Note: the PDK is modified. The flow below ran on IHP SG13G2 with a modified .lib file, in which the cells' delays, pin capacitances and power were randomly rescaled. The results are therefore not those of the original IHP SG13G2. The other PDK files (.lef, .gds, wire RC) are unchanged.

`config.mk`:
```
export PLATFORM = ihp-sg13g2
export DESIGN_NAME = regwr_arbiter
export DESIGN_NICKNAME = d
export VERILOG_FILES = /design/src/rtl/regwr_pkg.sv /design/src/rtl/rr_pick2.sv /design/src/rtl/regwr_arbiter.sv
export SDC_FILE = /design/constraint.sdc
export NUM_CORES = 1
export LEC_CHECK = 0
export ABC_AREA = 1
export BUFFER_PORTS_ARGS = -buffer_cell sg13g2_buf_4
export CORE_AREA = 18 18 113 116
export CTS_CLUSTER_DIAMETER = 200
export CTS_CLUSTER_SIZE = 5
export DETAILED_ROUTE_END_ITERATION = 12
export DIE_AREA = 0 0 131 134
export LIB_FILES = /design/modified/sg13g2_stdcell_typ_1p20V_25C.lib
export MAX_ROUTING_LAYER = Metal4
export PLACE_DENSITY = 0.85
export SYNTH_ARGS = -nofsm -noshare
export SYNTH_HDL_FRONTEND = slang
export SYNTH_HIERARCHICAL = 1
export SYNTH_SLANG_ARGS = --single-unit
```
`constraint.sdc`:
```
create_clock -name ld -period 1.97 [get_ports ld]
set_input_delay 0.0985 -clock ld [delete_from_list [all_inputs] [get_ports ld]]
set_output_delay 0.0985 -clock ld [all_outputs]
set_load 0.05 [all_outputs]
```
`src/rtl/regwr_pkg.sv`:
```
// Shared definitions for the register-file write arbiter: default widths,
// the write-stage state encoding and the hard-wired zero register index.
package regwr_pkg;

  localparam int DW_DEFAULT = 32;
  localparam int AW_DEFAULT = 5;

  // Register 0 is hard-wired; writes to it are granted but never performed
  localparam int ZERO_REG = 0;

  typedef enum logic [1:0] {
    IDLE = 2'd0,
    WR0  = 2'd1,
    WR1  = 2'd2
  } state_e;

endpackage

```
`src/rtl/rr_pick2.sv`:
```
// Two-way round-robin pick: a lone request always wins, and on contention
// prio selects the winner (0 favours requester 0, 1 favours requester 1).
module rr_pick2 (
  input  logic req0,
  input  logic req1,
  input  logic prio,
  output logic gnt0,
  output logic gnt1
);

  always_comb begin
    gnt0 = 1'b0;
    gnt1 = 1'b0;
    if (req0 && req1) begin
      gnt0 = ~prio;
      gnt1 = prio;
    end else begin
      gnt0 = req0;
      gnt1 = req1;
    end
  end

endmodule

```
`src/rtl/regwr_arbiter.sv`:
```
// Arbitrates two register-file write requesters onto one registered write port.
// Optional feature: define REGWR_ARB_FWD_EN to add the write-to-read forwarding port.
module regwr_arbiter
  import regwr_pkg::*;
#(
  parameter int DW = DW_DEFAULT,
  parameter int AW = AW_DEFAULT
) (
  input  logic          ld,
  input  logic          rst,
  input  logic          req0,
  input  logic [AW-1:0] addr0,
  input  logic [DW-1:0] data0,
  output logic          gnt0,
  input  logic          req1,
  input  logic [AW-1:0] addr1,
  input  logic [DW-1:0] data1,
  output logic          gnt1,
  output logic          rf_we,
  output logic [AW-1:0] rf_waddr,
  output logic [DW-1:0] rf_wdata,
  output logic          busy
`ifdef REGWR_ARB_FWD_EN
  ,
  input  logic [AW-1:0] rd_addr,
  output logic          fwd_hit,
  output logic [DW-1:0] fwd_data
`endif
);

  state_e        state_q, state_d;
  logic          prio_q, prio_d;
  logic          zero_dst_q, zero_dst_d;
  logic [AW-1:0] waddr_q, waddr_d;
  logic [DW-1:0] wdata_q, wdata_d;
  logic          pick_gnt0, pick_gnt1;

  rr_pick2 u_pick (
    .req0 (req0),
    .req1 (req1),
    .prio (prio_q),
    .gnt0 (pick_gnt0),
    .gnt1 (pick_gnt1)
  );

  // Grants are masked by reset so nothing is offered while the block is held
  assign gnt0 = pick_gnt0 & rst;
  assign gnt1 = pick_gnt1 & rst;
  assign busy = (req0 & ~gnt0) | (req1 & ~gnt1);

  always_comb begin
    state_d    = IDLE;
    prio_d     = prio_q;
    zero_dst_d = 1'b0;
    waddr_d    = waddr_q;
    wdata_d    = wdata_q;
    if (gnt0) begin
      state_d    = WR0;
      prio_d     = 1'b1;
      zero_dst_d = (addr0 == AW'(ZERO_REG));
      waddr_d    = addr0;
      wdata_d    = data0;
    end else if (gnt1) begin
      state_d    = WR1;
      prio_d     = 1'b0;
      zero_dst_d = (addr1 == AW'(ZERO_REG));
      waddr_d    = addr1;
      wdata_d    = data1;
    end
  end

  always_ff @(posedge ld or negedge rst) begin
    if (!rst) begin
      state_q    <= IDLE;
      prio_q     <= 1'b0;
      zero_dst_q <= 1'b0;
      waddr_q    <= '0;
      wdata_q    <= '0;
    end else begin
      state_q    <= state_d;
      prio_q     <= prio_d;
      zero_dst_q <= zero_dst_d;
      waddr_q    <= waddr_d;
      wdata_q    <= wdata_d;
    end
  end

  // Write enable follows the state flop, so an async reset kills it at once
  assign rf_we    = (state_q != IDLE) & ~zero_dst_q;
  assign rf_waddr = waddr_q;
  assign rf_wdata = wdata_q;

`ifdef REGWR_ARB_FWD_EN
  assign fwd_hit  = rf_we & (rd_addr == waddr_q) & (rd_addr != AW'(ZERO_REG));
  assign fwd_data = wdata_q;
`endif

endmodule

```
`ihp-sg13g2_excerpts/config.mk`:
```
# Excerpt of ihp-sg13g2/config.mk
# A value set with ?= is a default, which the design's own settings replace.
export DONT_USE_CELLS += \
sg13g2_lgcp_1 \
sg13g2_sighold \
sg13g2_slgcp_1 \
sg13g2_dfrbp_2
export IO_PLACER_V ?= Metal2
export IO_PLACER_H ?= Metal3
export CORE_MARGIN ?= 17.5
export PLACE_DENSITY ?= 0.65
export MIN_ROUTING_LAYER    ?= Metal2
export MAX_ROUTING_LAYER    ?= Metal5
```
`ihp-sg13g2_excerpts/tech.lef`:
```
# Excerpt of ihp-sg13g2/lef/sg13g2_tech.lef
LAYER Metal2
  TYPE ROUTING ;
  DIRECTION VERTICAL ;
  PITCH 0.48 ;
  WIDTH 0.20 ;
END Metal2
LAYER Metal3
  TYPE ROUTING ;
  DIRECTION HORIZONTAL ;
  PITCH 0.42 ;
  WIDTH 0.20 ;
END Metal3
LAYER Metal4
  TYPE ROUTING ;
  DIRECTION VERTICAL ;
  PITCH 0.48 ;
  WIDTH 0.20 ;
END Metal4
LAYER Metal5
  TYPE ROUTING ;
  DIRECTION HORIZONTAL ;
  PITCH 0.42 ;
  WIDTH 0.20 ;
END Metal5
# Excerpt of ihp-sg13g2/lef/sg13g2_stdcell.lef
SITE CoreSite
  CLASS CORE ;
  SIZE 0.48 BY 3.78 ;
END CoreSite
```
`ihp-sg13g2_excerpts/setRC.tcl`:
```
# Excerpt of ihp-sg13g2/setRC.tcl
# kohm/um and pF/um, for estimates until the routed wires are extracted.
set_layer_rc -layer Metal2 -resistance 2.53519E-03 -capacitance 1.69121E-04
set_layer_rc -layer Metal3 -resistance 1.54329E-03 -capacitance 1.82832E-04
set_layer_rc -layer Metal4 -resistance 6.31424E-04 -capacitance 1.66454E-04
set_layer_rc -layer Metal5 -resistance 6.84051E-04 -capacitance 8.57431E-05
set_wire_rc -signal -resistance 2.07259E-03 -capacitance 1.73072E-04
set_wire_rc -clock -resistance 2.48603E-03 -capacitance 1.44812E-04
```
`ihp-sg13g2_excerpts/modified/cells.lib`:
```
/* modified .lib (not the original values) */
/* An excerpt, not the whole library; the values are the modified ones that the flow read. It holds,
   for a selection of cell families, the type with the most total area after synthesis of run 1.
   Some cells of the worst setup path after synthesis of run 1 are included. Delay tables are given
   for some arcs of that path, cut to the rows and columns near its slews and loads. Where several
   tables fit an arc's edges, the slowest sets its delay; tables that set no delay on this path are
   left out. The other tables are samples, cut to their first index points. Everything else is left
   out. */
/* /design/modified/sg13g2_stdcell_typ_1p20V_25C.lib (modified) */
library (sg13g2_stdcell_typ_1p20V_25C) {
  delay_model : table_lookup;
  capacitive_load_unit (1,pf);
  leakage_power_unit : "1pW";
  time_unit : "1ns";
  voltage_unit : "1V";
  input_threshold_pct_fall : 50;
  input_threshold_pct_rise : 50;
  nom_voltage : 1.2;
  output_threshold_pct_fall : 50;
  output_threshold_pct_rise : 50;
  slew_lower_threshold_pct_fall : 20;
  slew_lower_threshold_pct_rise : 20;
  slew_upper_threshold_pct_fall : 80;
  slew_upper_threshold_pct_rise : 80;
  power_lut_template (POWER_7x7ds1) {
    variable_1 : input_transition_time;
    variable_2 : total_output_net_capacitance;
  }
  lu_table_template (TIMING_DELAY_7x7ds1) {
    variable_1 : input_net_transition;
    variable_2 : total_output_net_capacitance;
  }
  power_lut_template (passive_POWER_7x1ds1) {
    variable_1 : input_transition_time;
  }
  cell (sg13g2_a21o_1) {
    area : 12.7008;
    pin (X) {
      direction : "output";
      function : "((A1*A2)+B1)";
      timing () {
        related_pin : "B1";
        timing_sense : positive_unate;
        timing_type : combinational;
        when : "(A1 * !A2)";
        cell_fall (TIMING_DELAY_7x7ds1) {
          index_1 ("0.0186, 0.0966");
          index_2 ("0.039, 0.0648, 0.108");
          values ( \
            "0.137305, 0.17916, 0.24853", \
            "0.161137, 0.203055, 0.272359" \
          );
        }
      }
    }
    pin (A1) {
      direction : "input";
      capacitance : 0.00375026;
      rise_capacitance : 0.00373977;
      fall_capacitance : 0.00376076;
    }
    pin (A2) {
      direction : "input";
      capacitance : 0.00387413;
      rise_capacitance : 0.00393492;
      fall_capacitance : 0.00381333;
    }
    pin (B1) {
      direction : "input";
      capacitance : 0.00363165;
      rise_capacitance : 0.00372042;
      fall_capacitance : 0.00354289;
    }
  }
  cell (sg13g2_a21oi_1) {
    area : 9.072;
    cell_leakage_power : 262.152;
    pin (Y) {
      direction : "output";
      function : "!((A1*A2)+B1)";
      internal_power () {
        related_pin : "B1";
        rise_power (POWER_7x7ds1) {
          index_1 ("0.0186, 0.0966");
          index_2 ("0.001, 0.0234");
          values ( \
            "0.00368198, 0.00441662", \
            "0.00358439, 0.00400802" \
          );
        }
      }
    }
    pin (A1) {
      direction : "input";
      capacitance : 0.00415921;
      rise_capacitance : 0.00412057;
      fall_capacitance : 0.00419785;
    }
    pin (A2) {
      direction : "input";
      capacitance : 0.0042083;
      rise_capacitance : 0.00427223;
      fall_capacitance : 0.00414436;
    }
    pin (B1) {
      direction : "input";
      capacitance : 0.00397204;
      rise_capacitance : 0.00406934;
      fall_capacitance : 0.00387475;
    }
  }
  cell (sg13g2_a21oi_2) {
    area : 14.5152;
    pin (Y) {
      direction : "output";
      function : "!((A1*A2)+B1)";
      timing () {
        related_pin : "A2";
        timing_sense : negative_unate;
        timing_type : combinational;
        cell_rise (TIMING_DELAY_7x7ds1) {
          index_1 ("0.0186, 0.0966");
          index_2 ("0.001, 0.0468");
          values ( \
            "0.0367167, 0.133721", \
            "0.056555, 0.157576" \
          );
        }
      }
    }
    pin (A1) {
      direction : "input";
      capacitance : 0.008022;
      rise_capacitance : 0.00794619;
      fall_capacitance : 0.00809778;
    }
    pin (A2) {
      direction : "input";
      capacitance : 0.00839079;
      rise_capacitance : 0.00851648;
      fall_capacitance : 0.0082651;
    }
    pin (B1) {
      direction : "input";
      capacitance : 0.00778335;
      rise_capacitance : 0.00797868;
      fall_capacitance : 0.00758801;
    }
  }
  cell (sg13g2_buf_2) {
    area : 9.072;
    cell_leakage_power : 330.412;
    pin (X) {
      direction : "output";
      function : "A";
      timing () {
        related_pin : "A";
        timing_sense : positive_unate;
        timing_type : combinational;
        cell_rise (TIMING_DELAY_7x7ds1) {
          index_1 ("0.0186, 0.0966, 0.174");
          index_2 ("0.001, 0.0468, 0.078");
          values ( \
            "0.0622358, 0.140084, 0.188663", \
            "0.103794, 0.182843, 0.231368", \
            "0.130684, 0.211376, 0.259976" \
          );
        }
      }
    }
    pin (A) {
      direction : "input";
      capacitance : 0.00285499;
      rise_capacitance : 0.00290267;
      fall_capacitance : 0.00280732;
    }
  }
  cell (sg13g2_dfrbpq_1) {
    area : 48.9888;
    cell_leakage_power : 1066.98;
    pin (Q) {
      direction : "output";
      function : "IQ";
      timing () {
        related_pin : "CLK";
        timing_sense : non_unate;
        timing_type : rising_edge;
        cell_fall (TIMING_DELAY_7x7ds1) {
          index_1 ("0.0186, 0.0966, 0.174");
          index_2 ("0.001, 0.0234");
          values ( \
            "0.137314, 0.186115", \
            "0.170786, 0.219699", \
            "0.193288, 0.242175" \
          );
        }
      }
    }
    pin (CLK) {
      direction : "input";
      capacitance : 0.0034344;
      rise_capacitance : 0.00368199;
      fall_capacitance : 0.00314555;
      internal_power () {
        rise_power (passive_POWER_7x1ds1) {
          index_1 ("0.0186, 0.0966");
          values ( \
            "0.0143608, 0.0138587" \
          );
        }
      }
    }
    pin (D) {
      direction : "input";
      capacitance : 0.00176033;
      rise_capacitance : 0.00174782;
      fall_capacitance : 0.00177285;
    }
    pin (RESET_B) {
      direction : "input";
      capacitance : 0.00630746;
      rise_capacitance : 0.00631977;
      fall_capacitance : 0.00629719;
    }
    ff (IQ,IQN) {
      clear : "RESET_B'";
      clocked_on : "CLK";
      next_state : "D";
    }
  }
  cell (sg13g2_inv_1) {
    area : 5.4432;
    cell_leakage_power : 96.3949;
    pin (Y) {
      direction : "output";
      function : "!(A)";
      timing () {
        related_pin : "A";
        timing_sense : negative_unate;
        timing_type : combinational;
        cell_fall (TIMING_DELAY_7x7ds1) {
          index_1 ("0.0186, 0.0966, 0.174");
          index_2 ("0.001, 0.0234");
          values ( \
            "0.0149129, 0.0541111", \
            "0.0297632, 0.0883875", \
            "0.0378051, 0.113921" \
          );
        }
      }
      internal_power () {
        related_pin : "A";
        rise_power (POWER_7x7ds1) {
          index_1 ("0.0186, 0.0966, 0.174");
          index_2 ("0.001, 0.0234");
          values ( \
            "0.00227756, 0.0029288", \
            "0.00227688, 0.00256628", \
            "0.0025521, 0.00248272" \
          );
        }
      }
    }
    pin (A) {
      direction : "input";
      capacitance : 0.00309685;
      rise_capacitance : 0.00315274;
      fall_capacitance : 0.00304097;
    }
  }
  cell (sg13g2_nand2_1) {
    area : 7.2576;
    cell_leakage_power : 190.927;
    pin (Y) {
      direction : "output";
      function : "!(A*B)";
      timing () {
        related_pin : "A";
        timing_sense : negative_unate;
        timing_type : combinational;
        cell_rise (TIMING_DELAY_7x7ds1) {
          index_1 ("0.0186, 0.0966");
          index_2 ("0.001, 0.0234");
          values ( \
            "0.0272616, 0.104232", \
            "0.0524467, 0.155416" \
          );
        }
      }
    }
    pin (A) {
      direction : "input";
      capacitance : 0.0032611;
      rise_capacitance : 0.00330823;
      fall_capacitance : 0.00321397;
    }
    pin (B) {
      direction : "input";
      capacitance : 0.00336528;
      rise_capacitance : 0.00349851;
      fall_capacitance : 0.00323203;
    }
  }
  cell (sg13g2_nor2_1) {
    area : 7.2576;
    cell_leakage_power : 185.749;
    pin (Y) {
      direction : "output";
      function : "!(A+B)";
      timing () {
        related_pin : "A";
        timing_sense : negative_unate;
        timing_type : combinational;
        cell_rise (TIMING_DELAY_7x7ds1) {
          index_1 ("0.0186, 0.0966, 0.174");
          index_2 ("0.039, 0.0648");
          values ( \
            "0.20753, 0.324594", \
            "0.232356, 0.349894", \
            "0.254717, 0.372332" \
          );
        }
      }
    }
    pin (A) {
      direction : "input";
      capacitance : 0.0040137;
      rise_capacitance : 0.00397608;
      fall_capacitance : 0.00405132;
    }
    pin (B) {
      direction : "input";
      capacitance : 0.00385316;
      rise_capacitance : 0.00395046;
      fall_capacitance : 0.00375585;
    }
  }
  cell (sg13g2_nor2b_1) {
    area : 9.072;
    pin (Y) {
      direction : "output";
      function : "!(A+!B_N)";
      timing () {
        related_pin : "A";
        timing_sense : negative_unate;
        timing_type : combinational;
        cell_fall (TIMING_DELAY_7x7ds1) {
          index_1 ("0.174, 0.3294, 0.6408");
          index_2 ("0.001, 0.0234");
          values ( \
            "0.0430402, 0.121779", \
            "0.0543198, 0.162384", \
            "0.0689031, 0.221802" \
          );
        }
      }
    }
    pin (A) {
      direction : "input";
      capacitance : 0.00385899;
      rise_capacitance : 0.00395654;
      fall_capacitance : 0.00376145;
    }
    pin (B_N) {
      direction : "input";
      capacitance : 0.00299103;
      rise_capacitance : 0.00303089;
      fall_capacitance : 0.00295118;
    }
  }
}
```
(results with the modified .lib)
# The excerpt's cells in the synthesized netlist of run 1
# lib_cell count area_um2
set synth_cell_usage {}
lappend synth_cell_usage {dfrbpq_1 41 2008.5}
lappend synth_cell_usage {a21oi_1 101 916.3}
lappend synth_cell_usage {inv_1 80 435.5}
lappend synth_cell_usage {nor2_1 47 341.1}
lappend synth_cell_usage {nor2b_1 30 272.2}
lappend synth_cell_usage {a21oi_2 13 188.7}
lappend synth_cell_usage {buf_2 14 127.0}
lappend synth_cell_usage {nand2_1 3 21.8}
lappend synth_cell_usage {a21o_1 1 12.7}
lappend synth_cell_usage {{types not in the excerpt (9)} 25 361.1}
lappend synth_cell_usage {total 355 4684.8}

# Cell delays on the worst setup path before layout of run 1
# No wires, ideal clock.
dict set report synth_launch {
  path_type {flip-flop to output port}
  launch_clock_arrival_ns 0.0000
}
# lib_cell arc edge_in_out input_slew_ns load_pF arc_delay_ns
set synth_arcs {}
lappend synth_arcs {dfrbpq_1 CLK->Q rise->fall 0.0000 0.0184 0.1673}
lappend synth_arcs {a21oi_2 A2->Y fall->rise 0.0574 0.0107 0.0675}
lappend synth_arcs {inv_1 A->Y rise->fall 0.0522 0.0162 0.0535}
lappend synth_arcs {nor2_1 A->Y fall->rise 0.0452 0.0638 0.3289}
lappend synth_arcs {nor2b_1 A->Y rise->fall 0.4202 0.0035 0.0723}
lappend synth_arcs {a21o_1 B1->X fall->fall 0.0610 0.0500 0.1681}
dict set report synth_path_end {
  arrival_time_ns 0.8575
  required_time_ns 1.8715
  path_slack_ns 1.0140
}

(results with the modified .lib)
==> run_results.csv, run 1 <==
group,metric,value,unit
worst_setup_path,worstPathMaxFanout,8,
die,initial_core_util,0.5243,
synthesis,seq_area_frac_synth,0.4287,
worst_setup_path,critPathCaptureType,"flip-flop",
worst_setup_path,cp.arrival,1.53,ns
die,io_pins,119,
detailed_routing,drtIter0Drc,155,
detailed_routing,ant_nets,0,
detailed_routing,num_vias,2624,
synthesis,syn_nets,433,
detailed_routing,firstDrtPassIters,4,
timing,skew,0.004515,ns
timing,fmax,0.7355,GHz
die,core_area,8936,um^2
synthesis,syn_area,4685,um^2
clocking,cts_buffers,9,
synthesis,synth_cells,355,
die,fp.dieW,131,um
timing,setup_tns,0,ns
die,fp.dieH,134,um
timing,drv_fanout,0,
synthesis,ys_ff_latch,41,
layout,seq_area,2009,um^2
synthesis,synthDistinctLibCells,18,
min_path,min_path_type,"in2reg",
timing,final_max_slew_viol_count,0,
power,p_seq_frac,0.533,
global_routing,grt_overflow,0,
global_routing,grt_util_metal3,0.1371,
global_routing,grt.total_usage,0.1267,
place,gp_congestion,0.6965,
power,p_int,2.497,mW
clocking,cts.path.max_buffers,2,
power,ir_drop,0.003007,V
clocking,clk_latency,0.26,ns
detailed_routing,drc,0,
die,row_count,25,
power,p_comb_frac,0.309,
detailed_routing,wire_per_inst,22.52,um
clocking,clk_pin_slew,0.06,ns
timing,hold_violations,0,
clocking,cts_setup_buffers,0,
power,power_density,508.2,nW/um^2
synthesis,synth_top_area_share,0.4287,
synthesis,synth-warning-count,4,
global_routing,use_metal2,0.2392,
clocking,cts-root-buf,"buf_4",
global_routing,grt_pass1_wl,17.70,mm
global_routing,use_metal4,0,
layout,area_growth,41.13,%
worst_setup_path,cp.required,2.14,ns
die,die_area,17550,um^2
timing,rsz0062_at_grt,"false",
timing,tightest_slew,0.2971,ns
global_routing,grt_max_degree,9,
clocking,cts_tree,"built",
run,maxCapViolCount,0,
power,cellLeakagePower,385.6,nW
layout,drive_above_1_share,0.3208,
worst_setup_path,criticalPathCategory,"reg2reg",
global_routing,antenna_found_initial,0,
clocking,htreeDepth,3,
power,p_sw,0.8620,mW
layout,layout_commonest_cell,"buf_4",
layout,nets,578,
worst_setup_path,rrSetupSlack,0.61,ns
place,dpl.hpwl,9.437,mm
power,report.power.total,3.360,mW
synthesis,synth_top_area_cell,"dfrbpq_1",
timing,timing.slew.headroom,0.8815,
clocking,cts.repair.resized,0,
detailed_routing,routed_wl,11.37,mm
power,pwr-share-clk,0.158,
clocking,cts_hold_buf,0,
layout,multi_input_area,1900,um^2
timing,post-route-min-period,1.360,ns
global_routing,busiest_layer,"Metal2",
global_routing,grt_pass1_vias,2747,
place,io_buffers,118,
timing,fin_crit_sh,0.6902,
power,netSwitchingFraction,0.2566,
layout,fill_cells,445,
timing,finalSetupViolCount,0,
synthesis,synth_area_per_cell,13.20,um^2
layout,antenna_cells,0,
die,tap_cells,0,
detailed_routing,vias_per_cell,5.196,
outcome,outcome,"finished clean",
clocking,clock-sinks,41,
worst_setup_path,cp-start-kind,"flip-flop",
layout,mostFrequentLayoutCells,"buf_4 (134), a21oi_1 (101), inv_1 (80)",
synthesis,synth_area_leaders,"dfrbpq_1 (43%), a21oi_1 (20%), inv_1 (9.3%)",
## registers in the layout, summed over array words and instances (netlist names)
name        flops
rf_waddr        5
zero_dst_q      1
prio_q          1
state_q         2
rf_wdata       32
## cells in the mapped netlist
master	instances
a21oi_1	101
inv_1	80
nor2_1	47
dfrbpq_1	41
nor2b_1	30
buf_2	14
a21oi_2	13
nor2b_2	10
buf_4	3
buf_8	3
inv_2	3
nand2_1	3
buf_1	2
a21o_1	1
buf_16	1
inv_8	1
nand2_2	1
nor3_1	1
## routing by layer
layer   share of wire  wire length (um)
Metal2           0.52              5965
Metal3           0.44              5029
Metal4          0.033               380
Metal5              0                 0
## power groups by stage
stage / registers, mW / logic (mW) / clock network [mW]
2_1_floorplan: 2.06 / 0.426 / 0
3_5_place_dp: 1.81 / 1.04 / 0
3_3_place_gp: 1.81 / 1.03 / 0
5_1_grt: 1.80 / 1.10 / 0.568
4_1_cts: 1.79 / 1.05 / 0.540
6_report: 1.79 / 1.04 / 0.532
## per-stage QoR
| step | setup slack, ns | hold slack, ns | std cells | util | instance area (um^2) |
|---|---|---|---|---|---|
| after floorplan | 1.014 | 0.1848 | 355 | - | 4685 |
| after detailed placement | 0.6011 | 0.2871 | 489 | 0.7139 | 6379 |
| final | 0.6103 | 0.04126 | 505 | 0.7399 | 6612 |
| after global routing | 0.4957 | 0.02427 | 505 | 0.7399 | 6612 |
| after CTS | 0.6095 | 0.03041 | 505 | 0.7399 | 6612 |
| after global placement | 0.6438 | 0.2834 | 489 | 0.7139 | 6379 |
## final cells by class
cell class,count,share of cell area
multi-input cells,207,0.2873
inverters,84,0.07190
flip-flops and latches,41,0.3038
repair buffers,157,0.3019
clock buffers,16,0.03513
## worst max-delay path: stages (launching register included)
cell      delay (ns)
dfrbpq_1        0.20
a21oi_2         0.14
nand2_1         0.28
buf_1           0.24
buf_1           0.22
nor2_1          0.07
inv_1           0.03
a21oi_1         0.06
inv_1           0.02
## worst paths after layout
path,startpoint,endpoint,cells after the start
worst max-delay path,prio_q$_DFFE_PN0P_,rf_wdata[3]$_DFFE_PN0P_,8
worst min-delay path,data1[7],rf_wdata[7]$_DFFE_PN0P_,5
worst max register to register,prio_q$_DFFE_PN0P_,rf_wdata[3]$_DFFE_PN0P_,8
worst min register to register,rf_wdata[9]$_DFFE_PN0P_,rf_wdata[9]$_DFFE_PN0P_,3
max in group asynchronous,rst,rf_wdata[25]$_DFFE_PN0P_,4
min in group asynchronous,rst,rf_wdata[11]$_DFFE_PN0P_,2
## logic make-up (layout without fill, tap and decap cells)
| kind of cell | count (synthesis) | in the layout | share of synthesized area |
|---|---|---|---|
| and+or+nand+nor | 92 | 92 | 0.1669 |
| AOI/OAI and AO/OA | 115 | 115 | 0.2386 |
| buffers and inverters | 107 | 257 | 0.1658 |
| DFF | 41 | 41 | 0.4287 |
(Power assumes the default switching activity.)
==> run 2, diff against run 1 <==
--- a/config.mk
+++ b/config.mk
@@ -5,7 +5,7 @@
 export SDC_FILE = /design/constraint.sdc
 export NUM_CORES = 1
 export LEC_CHECK = 0
-export ABC_AREA = 1
+export ABC_AREA = 0
 export BUFFER_PORTS_ARGS = -buffer_cell sg13g2_buf_4
 export CORE_AREA = 18 18 113 116
 export CTS_CLUSTER_DIAMETER = 200
@@ -14,7 +14,7 @@
 export DIE_AREA = 0 0 131 134
 export LIB_FILES = /design/modified/sg13g2_stdcell_typ_1p20V_25C.lib
 export MAX_ROUTING_LAYER = Metal4
-export PLACE_DENSITY = 0.85
+export PLACE_DENSITY = 0.76
 export SYNTH_ARGS = -nofsm -noshare
 export SYNTH_HDL_FRONTEND = slang
 export SYNTH_HIERARCHICAL = 1
==> constraint.sdc (replaced) <==
create_clock -name ld -period 1.2 [get_ports ld]
set_input_delay 0.06 -clock ld [delete_from_list [all_inputs] [get_ports ld]]
set_output_delay 0.06 -clock ld [all_outputs]
set_load 0.05 [all_outputs]
(results with the modified .lib)
==> run 2 against run 1 <==
Register-to-register slack got worse by 0.61 ns. Highest routed layer unchanged. Worst setup slack got worse by 0.61 ns. Final cell count decreased by 33%. Non-clock buffer count increased by 28. Hold slack got worse by 0.0071 ns. Clock power increased by 61%. Largest power group unchanged. First-iteration DRC count decreased by 48%. Utilization decreased by 1.3 points.
==> run_results.csv, run 2 <==
group,metric,value,unit
power,p_comb_frac,0.327,
detailed_routing,vias_per_cell,5.098,
layout,drive_above_1_share,0.4497,
timing,finalSetupViolCount,0,
clocking,clk_latency,0.26,ns
worst_setup_path,worstPathCellList,"nand2b_1 > and2_1 > nand2_2 > buf_8 > buf_2 > buf_8 > mux2_1 > mux2_1",
detailed_routing,metal4_length,85,um
die,fp.dieH,134,um
min_path,worstHoldStart,"addr1[0]",
die,io_pins,119,
worst_setup_path,r2r-start,"prio_q$_DFFE_PN0P_",
clocking,clk_pin_slew,0.05,ns
clocking,cts_buffers,9,
timing,tightest_slew,0.3109,ns
detailed_routing,firstDrtPassIters,4,
synthesis,synth_cells,145,
place,dp.cells,279,
timing,timing.slew.headroom,0.8760,
detailed_routing,drtIter0Drc,80,
power,netSwitchingFraction,0.2286,
power,pwr-share-clk,0.151,
worst_setup_path,criticalPathCategory,"reg2reg",
timing,fmax,0.8335,GHz
power,power_density,872.1,nW/um^2
die,core_area,8936,um^2
global_routing,antenna_found_initial,0,
worst_setup_path,cp-startpoint,"prio_q$_DFFE_PN0P_",
timing,post-route-min-period,1.200,ns
global_routing,grt_pass1_vias,2024,
worst_setup_path,critPathCaptureType,"flip-flop",
synthesis,syn_area,3685,um^2
global_routing,grt_max_degree,9,
synthesis,ys.flop_type,"dfrbpq_1",
worst_setup_path,cp.required,1.36,ns
clocking,cts-root-buf,"buf_4",
detailed_routing,metal3WireLength,4.102,mm
place,placedInstanceArea,5554,um^2
timing,drv_fanout,0,
timing,hold_violations,0,
layout,largest_reg_flops,32,
place,dpl.hpwl,7.463,mm
synthesis,yosys-top-cells-count,"mux2_1 (73), dfrbpq_1 (41), inv_1 (6)",
worst_setup_path,slowest_delay,0.17,ns
layout,mostFrequentLayoutCells,"buf_4 (134), mux2_1 (73), dfrbpq_1 (40)",
die,die_area,17550,um^2
synthesis,synthDistinctLibCells,17,
global_routing,grt_overflow,0,
detailed_routing,wl_metal2,5.738,mm
power,p_int,4.370,mW
detailed_routing,ant_nets,0,
worst_setup_path,crit_family,"buffers and inverters",
clocking,cts.path.max_buffers,2,
synthesis,synth_area_per_cell,25.41,um^2
layout,area_growth,76.27,%
clocking,cts_tree,"built",
detailed_routing,drc,0,
outcome,outcome,"finished clean",
synthesis,synth_top_area_share,0.5451,
die,tap_cells,0,
detailed_routing,num_vias,1723,
synthesis,synth-warning-count,4,
synthesis,syn_nets,223,
power,p_sw,1.295,mW
detailed_routing,wire_per_inst,29.37,um
synthesis,ys_ff_latch,41,
detailed_routing,routed_wl,9.926,mm
global_routing,grt_pass1_wl,14.60,mm
timing,final_max_slew_viol_count,0,
layout,seq_area,2010,um^2
worst_setup_path,cp-start-kind,"flip-flop",
timing,setup_tns,0,ns
place,io_buffers,118,
power,p_seq_frac,0.522,
clocking,clock-sinks,41,
synthesis,synth_area_leaders,"dfrbpq_1 (55%), mux2_1 (36%), buf_8 (3.2%)",
synthesis,synth_top_area_cell,"dfrbpq_1",
synthesis,yosysMostFrequentCell,"mux2_1",
place,gp_congestion,0.7118,
power,ir_drop,0.01717,V
worst_setup_path,cp.buffers_inverters,3,
power,cellLeakagePower,454.3,nW
layout,nets,411,
die,row_count,25,
worst_setup_path,cpMaxStageDelayCell,"dfrbpq_2",
timing,rsz0062_at_grt,"true",
timing,fin_crit_sh,0.9998,
worst_setup_path,worstPathMaxFanout,8,
clocking,htreeDepth,3,
die,fp.dieW,131,um
worst_setup_path,cp.arrival,1.36,ns
run,maxCapViolCount,0,
timing,skew,0.001983,ns
layout,fill_cells,351,
layout,antenna_cells,0,
layout,multi_input_area,1499,um^2
timing,whs,0.03419,ns
detailed_routing,dr.max_layer_used,"Metal4",
global_routing,grt.total_usage,0.1111,
layout,final_cells,338,
min_path,min_path_type,"in2reg",
layout,layout_commonest_cell,"buf_4",
die,initial_core_util,0.4124,
layout,postLayoutCellArea,6496,um^2
synthesis,seq_area_frac_synth,0.5451,
## run 2: cell count changes in the layout (fill, tap and decap cells not counted), moves of 8 or more
cell           before  now
nor2b_1            30    0
mux2_1              0   73
a21oi_2            13    0
dlygate4sd3_1       0   38
a21oi_1           101    2
nor2b_2            10    0
buf_1              39   15
inv_1              80    6
buf_8               0    8
nor2_1             47    4
## run 2: what timing repair did
| action | in CTS | in global routing |
|---|---|---|
| hold buffers | 38 | 0 |
| gates resized for setup | 3 | 2 |
| setup buffers | 4 | 1 |
| endpoints found under the hold margin | 38 | 0 |
| setup endpoints to repair | 2 | 17 |
| pin swaps | 2 | 2 |
## run 2: routing by layer
| metal | global-route usage | vias to the layer above |
|---|---|---|
| Metal3 | 0.1131 | 13 |
| Metal1 | - | 931 |
| Metal2 | 0.2193 | 779 |
| Metal4 | 0 | 0 |
| Metal5 | - | - |
## run 2: area by class of cell
class | count | share of cell area
Multi-Input combinational cell | 90 | 0.2307
Sequential cell | 41 | 0.3095
Clock buffer | 16 | 0.03575
Inverter | 6 | 0.005028
Timing Repair Buffer | 185 | 0.4190
## run 2: metrics by stage
step,power (mW),setup slack (ns),util
detailed placement,4.740,0.06168,0.6215
finish,5.665,0.0002787,0.7269
global placement,4.724,0.1009,0.6215
CTS,5.678,0.006290,0.7226
global route,5.837,-0.05603,0.7269
floorplan,4.109,0.1334,-
## run 2: cells by family (layout without fill, tap and decap cells)
logic type             after synthesis  in the layout  synth area share
AOI/OAI and AO/OA                    4              4           0.01131
buffers and inverters               14            207           0.04825
DFF                                 41             41            0.5451
muxes                               74             74            0.3648
and+or+nand+nor                     12             12           0.03053
## run 2: power by group through the flow
stage / Sequential (mW) / Combinational [mW] / Clock [mW]
after floorplan: 3.41 / 0.698 / 0
after global placement: 2.99 / 1.73 / 0
after detailed placement: 2.99 / 1.75 / 0
after CTS: 2.96 / 1.84 / 0.872
after global routing: 2.98 / 1.92 / 0.932
final: 2.96 / 1.85 / 0.856
## run 2: final timing paths
check	to	cells past startpoint	slack (ns)
worst max-delay path	rf_wdata[15]$_DFFE_PN0P_	8	0.0003
min in group asynchronous	prio_q$_DFFE_PN0P_	2	0.21
worst min register to register	prio_q$_DFFE_PN0P_	2	0.37
worst max register to register	rf_wdata[15]$_DFFE_PN0P_	8	0.0003
worst min-delay path	zero_dst_q$_DFF_PN0_	4	0.03
max in group asynchronous	rf_wdata[3]$_DFFE_PN0P_	3	0.61
## run 2: worst min-delay path: stages
cell     delay [ns]
buf_4          0.08
nor3_1         0.03
nand4_1        0.06
a21oi_1        0.05
==> run 3, diff against run 2 <==
--- a/config.mk
+++ b/config.mk
@@ -7,14 +7,13 @@
 export LEC_CHECK = 0
 export ABC_AREA = 0
 export BUFFER_PORTS_ARGS = -buffer_cell sg13g2_buf_4
-export CORE_AREA = 18 18 113 116
+export CORE_AREA = 18 18 130 133
 export CTS_CLUSTER_DIAMETER = 200
 export CTS_CLUSTER_SIZE = 5
 export DETAILED_ROUTE_END_ITERATION = 12
-export DIE_AREA = 0 0 131 134
+export DIE_AREA = 0 0 148 151
 export LIB_FILES = /design/modified/sg13g2_stdcell_typ_1p20V_25C.lib
 export MAX_ROUTING_LAYER = Metal4
-export PLACE_DENSITY = 0.76
 export SYNTH_ARGS = -nofsm -noshare
 export SYNTH_HDL_FRONTEND = slang
 export SYNTH_HIERARCHICAL = 1
==> constraint.sdc (replaced) <==
create_clock -name ld -period 1.1 [get_ports ld]
set_input_delay 0.055 -clock ld [delete_from_list [all_inputs] [get_ports ld]]
set_output_delay 0.055 -clock ld [all_outputs]
set_load 0.05 [all_outputs]
(results with the modified .lib)
==> run 3 against run 2 <==
The flow now finishes with violations (setup timing). Power grew 10%. Critical path type unchanged. Via count shrank 1.7%. Hold slack lost 0.014 ns. Largest power group unchanged. Register-to-register slack lost 0.11 ns. Critical path depth grew 1.
==> run_results.csv, run 3 (synthesis gave the netlist of run 2 again) <==
group,metric,value,unit
detailed_routing,ant_nets,0,
worst_setup_path,r2r-start,"prio_q$_DFFE_PN0P_",
detailed_routing,vias_per_cell,4.851,
clocking,clk_pin_slew,0.06,ns
power,power_density,903.7,nW/um^2
timing,hold_violations,0,
timing,post-route-min-period,1.206,ns
layout,nets,422,
worst_setup_path,worstPathCellList,"nand2b_1 > and2_1 > nand2_2 > buf_8 > buf_4 > buf_16 > buf_16 > mux2_1 > mux2_1",
min_path,holdPathEnd,"zero_dst_q$_DFF_PN0_",
worst_setup_path,critPathCaptureType,"flip-flop",
timing,tightest_slew,0.2943,ns
timing,drv_fanout,0,
worst_setup_path,cp.required,1.26,ns
layout,largest_reg_flops,32,
clocking,cts.path.max_buffers,2,
timing,whs,0.02019,ns
power,p_sw,1.409,mW
die,initial_core_util,0.2918,
worst_setup_path,cp-startpoint,"prio_q$_DFFE_PN0P_",
timing,timing.slew.headroom,0.8826,
clocking,cts_tree,"built",
place,gp_congestion,0.6543,
min_path,min_path_type,"in2reg",
timing,layout_setup_ws,-0.1058,ns
global_routing,grt.total_usage,0.08378,
layout,layout_commonest_cell,"buf_4",
worst_setup_path,crit_family,"buffers and inverters",
global_routing,grt_overflow,0,
global_routing,grt_pass1_wl,14.41,mm
layout,final_core_util,0.5484,
min_path,hold_path_depth,4,
power,netSwitchingFraction,0.2252,
die,tap_cells,0,
die,row_count,30,
worst_setup_path,rrSetupSlack,-0.11,ns
timing,setup_tns,-2.068,ns
clocking,clk_latency,0.26,ns
worst_setup_path,cpMaxStageDelayCell,"dfrbpq_1",
worst_setup_path,r2r_cells,9,
timing,rsz0062_at_grt,"true",
power,p_seq_frac,0.515,
worst_setup_path,criticalPathCategory,"reg2reg",
outcome,outcome,"complete, but fails checks",
place,dpl.hpwl,7.586,mm
die,fp.dieW,148,um
min_path,worstHoldStart,"addr1[1]",
clocking,htreeDepth,3,
run,maxCapViolCount,0,
global_routing,grt_pass1_vias,1969,
global_routing,antenna_found_initial,0,
place,pre_cts_ws,-0.001454,ns
power,p_int,4.849,mW
clocking,clock-sinks,41,
power,pwr-share-clk,0.148,
timing,finalSetupViolCount,36,
timing,fmax,0.8293,GHz
worst_setup_path,rr_endpoint,"rf_waddr[1]$_DFFE_PN0P_",
detailed_routing,num_vias,1693,
outcome,violations,"setup timing",
worst_setup_path,slowest_delay,0.17,ns
detailed_routing,wire_per_inst,27.60,um
timing,final_max_slew_viol_count,0,
detailed_routing,drtIter0Drc,47,
clocking,cts_buffers,9,
die,io_pins,119,
place,io_buffers,118,
power,ir_drop,0.007724,V
worst_setup_path,cp-start-kind,"flip-flop",
detailed_routing,routed_wl,9.633,mm
layout,mostFrequentLayoutCells,"buf_4 (135), mux2_1 (73), dfrbpq_1 (41)",
clocking,cts-root-buf,"buf_4",
layout,area_growth,87.94,%
layout,drive_above_1_share,0.4670,
detailed_routing,drc,0,
timing,fin_crit_sh,1.096,
worst_setup_path,cp.buffers_inverters,4,
global_routing,grt_max_degree,9,
die,die_area,22350,um^2
power,p_comb_frac,0.337,
die,core_area,12630,um^2
power,cellLeakagePower,859.7,nW
timing,skew,0.004531,ns
die,fp.dieH,151,um
layout,antenna_cells,0,
worst_setup_path,worstPathMaxFanout,7,
worst_setup_path,cp.arrival,1.36,ns
detailed_routing,firstDrtPassIters,4,
## run 3: changes by cell type in the layout (fill, tap and decap cells not counted), moves of 2 or more
cell and delta:
buf_16 +7, buf_2 -2, inv_1 -2, buf_8 +3
## run 3: worst max-delay path by stage
stage	slack, ns	cells after the start	to
6_report	-0.11	9	rf_waddr[1]$_DFFE_PN0P_
5_1_grt	-0.16	8	busy
4_1_cts	-0.09	8	busy
3_5_place_dp	-0.001	7	rf_wdata[10]$_DFFE_PN0P_
3_3_place_gp	0.04	7	rf_wdata[18]$_DFFE_PN0P_
2_1_floorplan	0.03	6	rf_waddr[0]$_DFFE_PN0P_
## run 3: tightest hold or removal path: cells and delay by family
family	cells	cell delay, ns
compound gates	1	0.04
buf+inv	1	0.08
simple gates	2	0.09
## run 3: cell type report
| cell class | instances | area, um^2 |
|---|---|---|
| flip-flops and latches | 41 | 2009 |
| clock buffers | 16 | 232.2 |
| fillers | 646 | 5703 |
| repair buffers | 196 | 3130 |
| multi-input cells | 90 | 1504 |
| inverters | 6 | 50.80 |
## run 3: power groups by stage
stage          clock, mW  sequential (mW)  combinational, mW
2_1_floorplan          0             3.72              0.762
3_3_place_gp           0             3.26               1.93
3_5_place_dp           0             3.26               1.94
4_1_cts            0.958             3.23               2.09
5_1_grt             1.02             3.25               2.20
6_report           0.926             3.22               2.11
## run 3: through the flow
stage / area [um^2] / total power, mW / instances
finish: 6926 / 6.259 / 349
global route: 6926 / 6.467 / 349
CTS: 6757 / 6.272 / 346
detailed placement: 5675 / 5.205 / 282
global placement: 5675 / 5.191 / 282
floorplan: 3685 / 4.482 / 145
## run 3: layer usage
layer   wire, um  GRT usage  vias up
Metal2      5919     0.1646      738
Metal4         0          0        0
Metal3      3714    0.08597        0
Metal1         -          -      955
Metal5         0          -        -
## run 3: repair_timing
action                                  4_1_cts  5_1_grt
pin swaps                                     3        1
hold buffers                                 39        0
endpoints found under the hold margin        39        0
gates resized for setup                      13       17
endpoints found under the setup margin        5       40
setup buffers                                 9        5
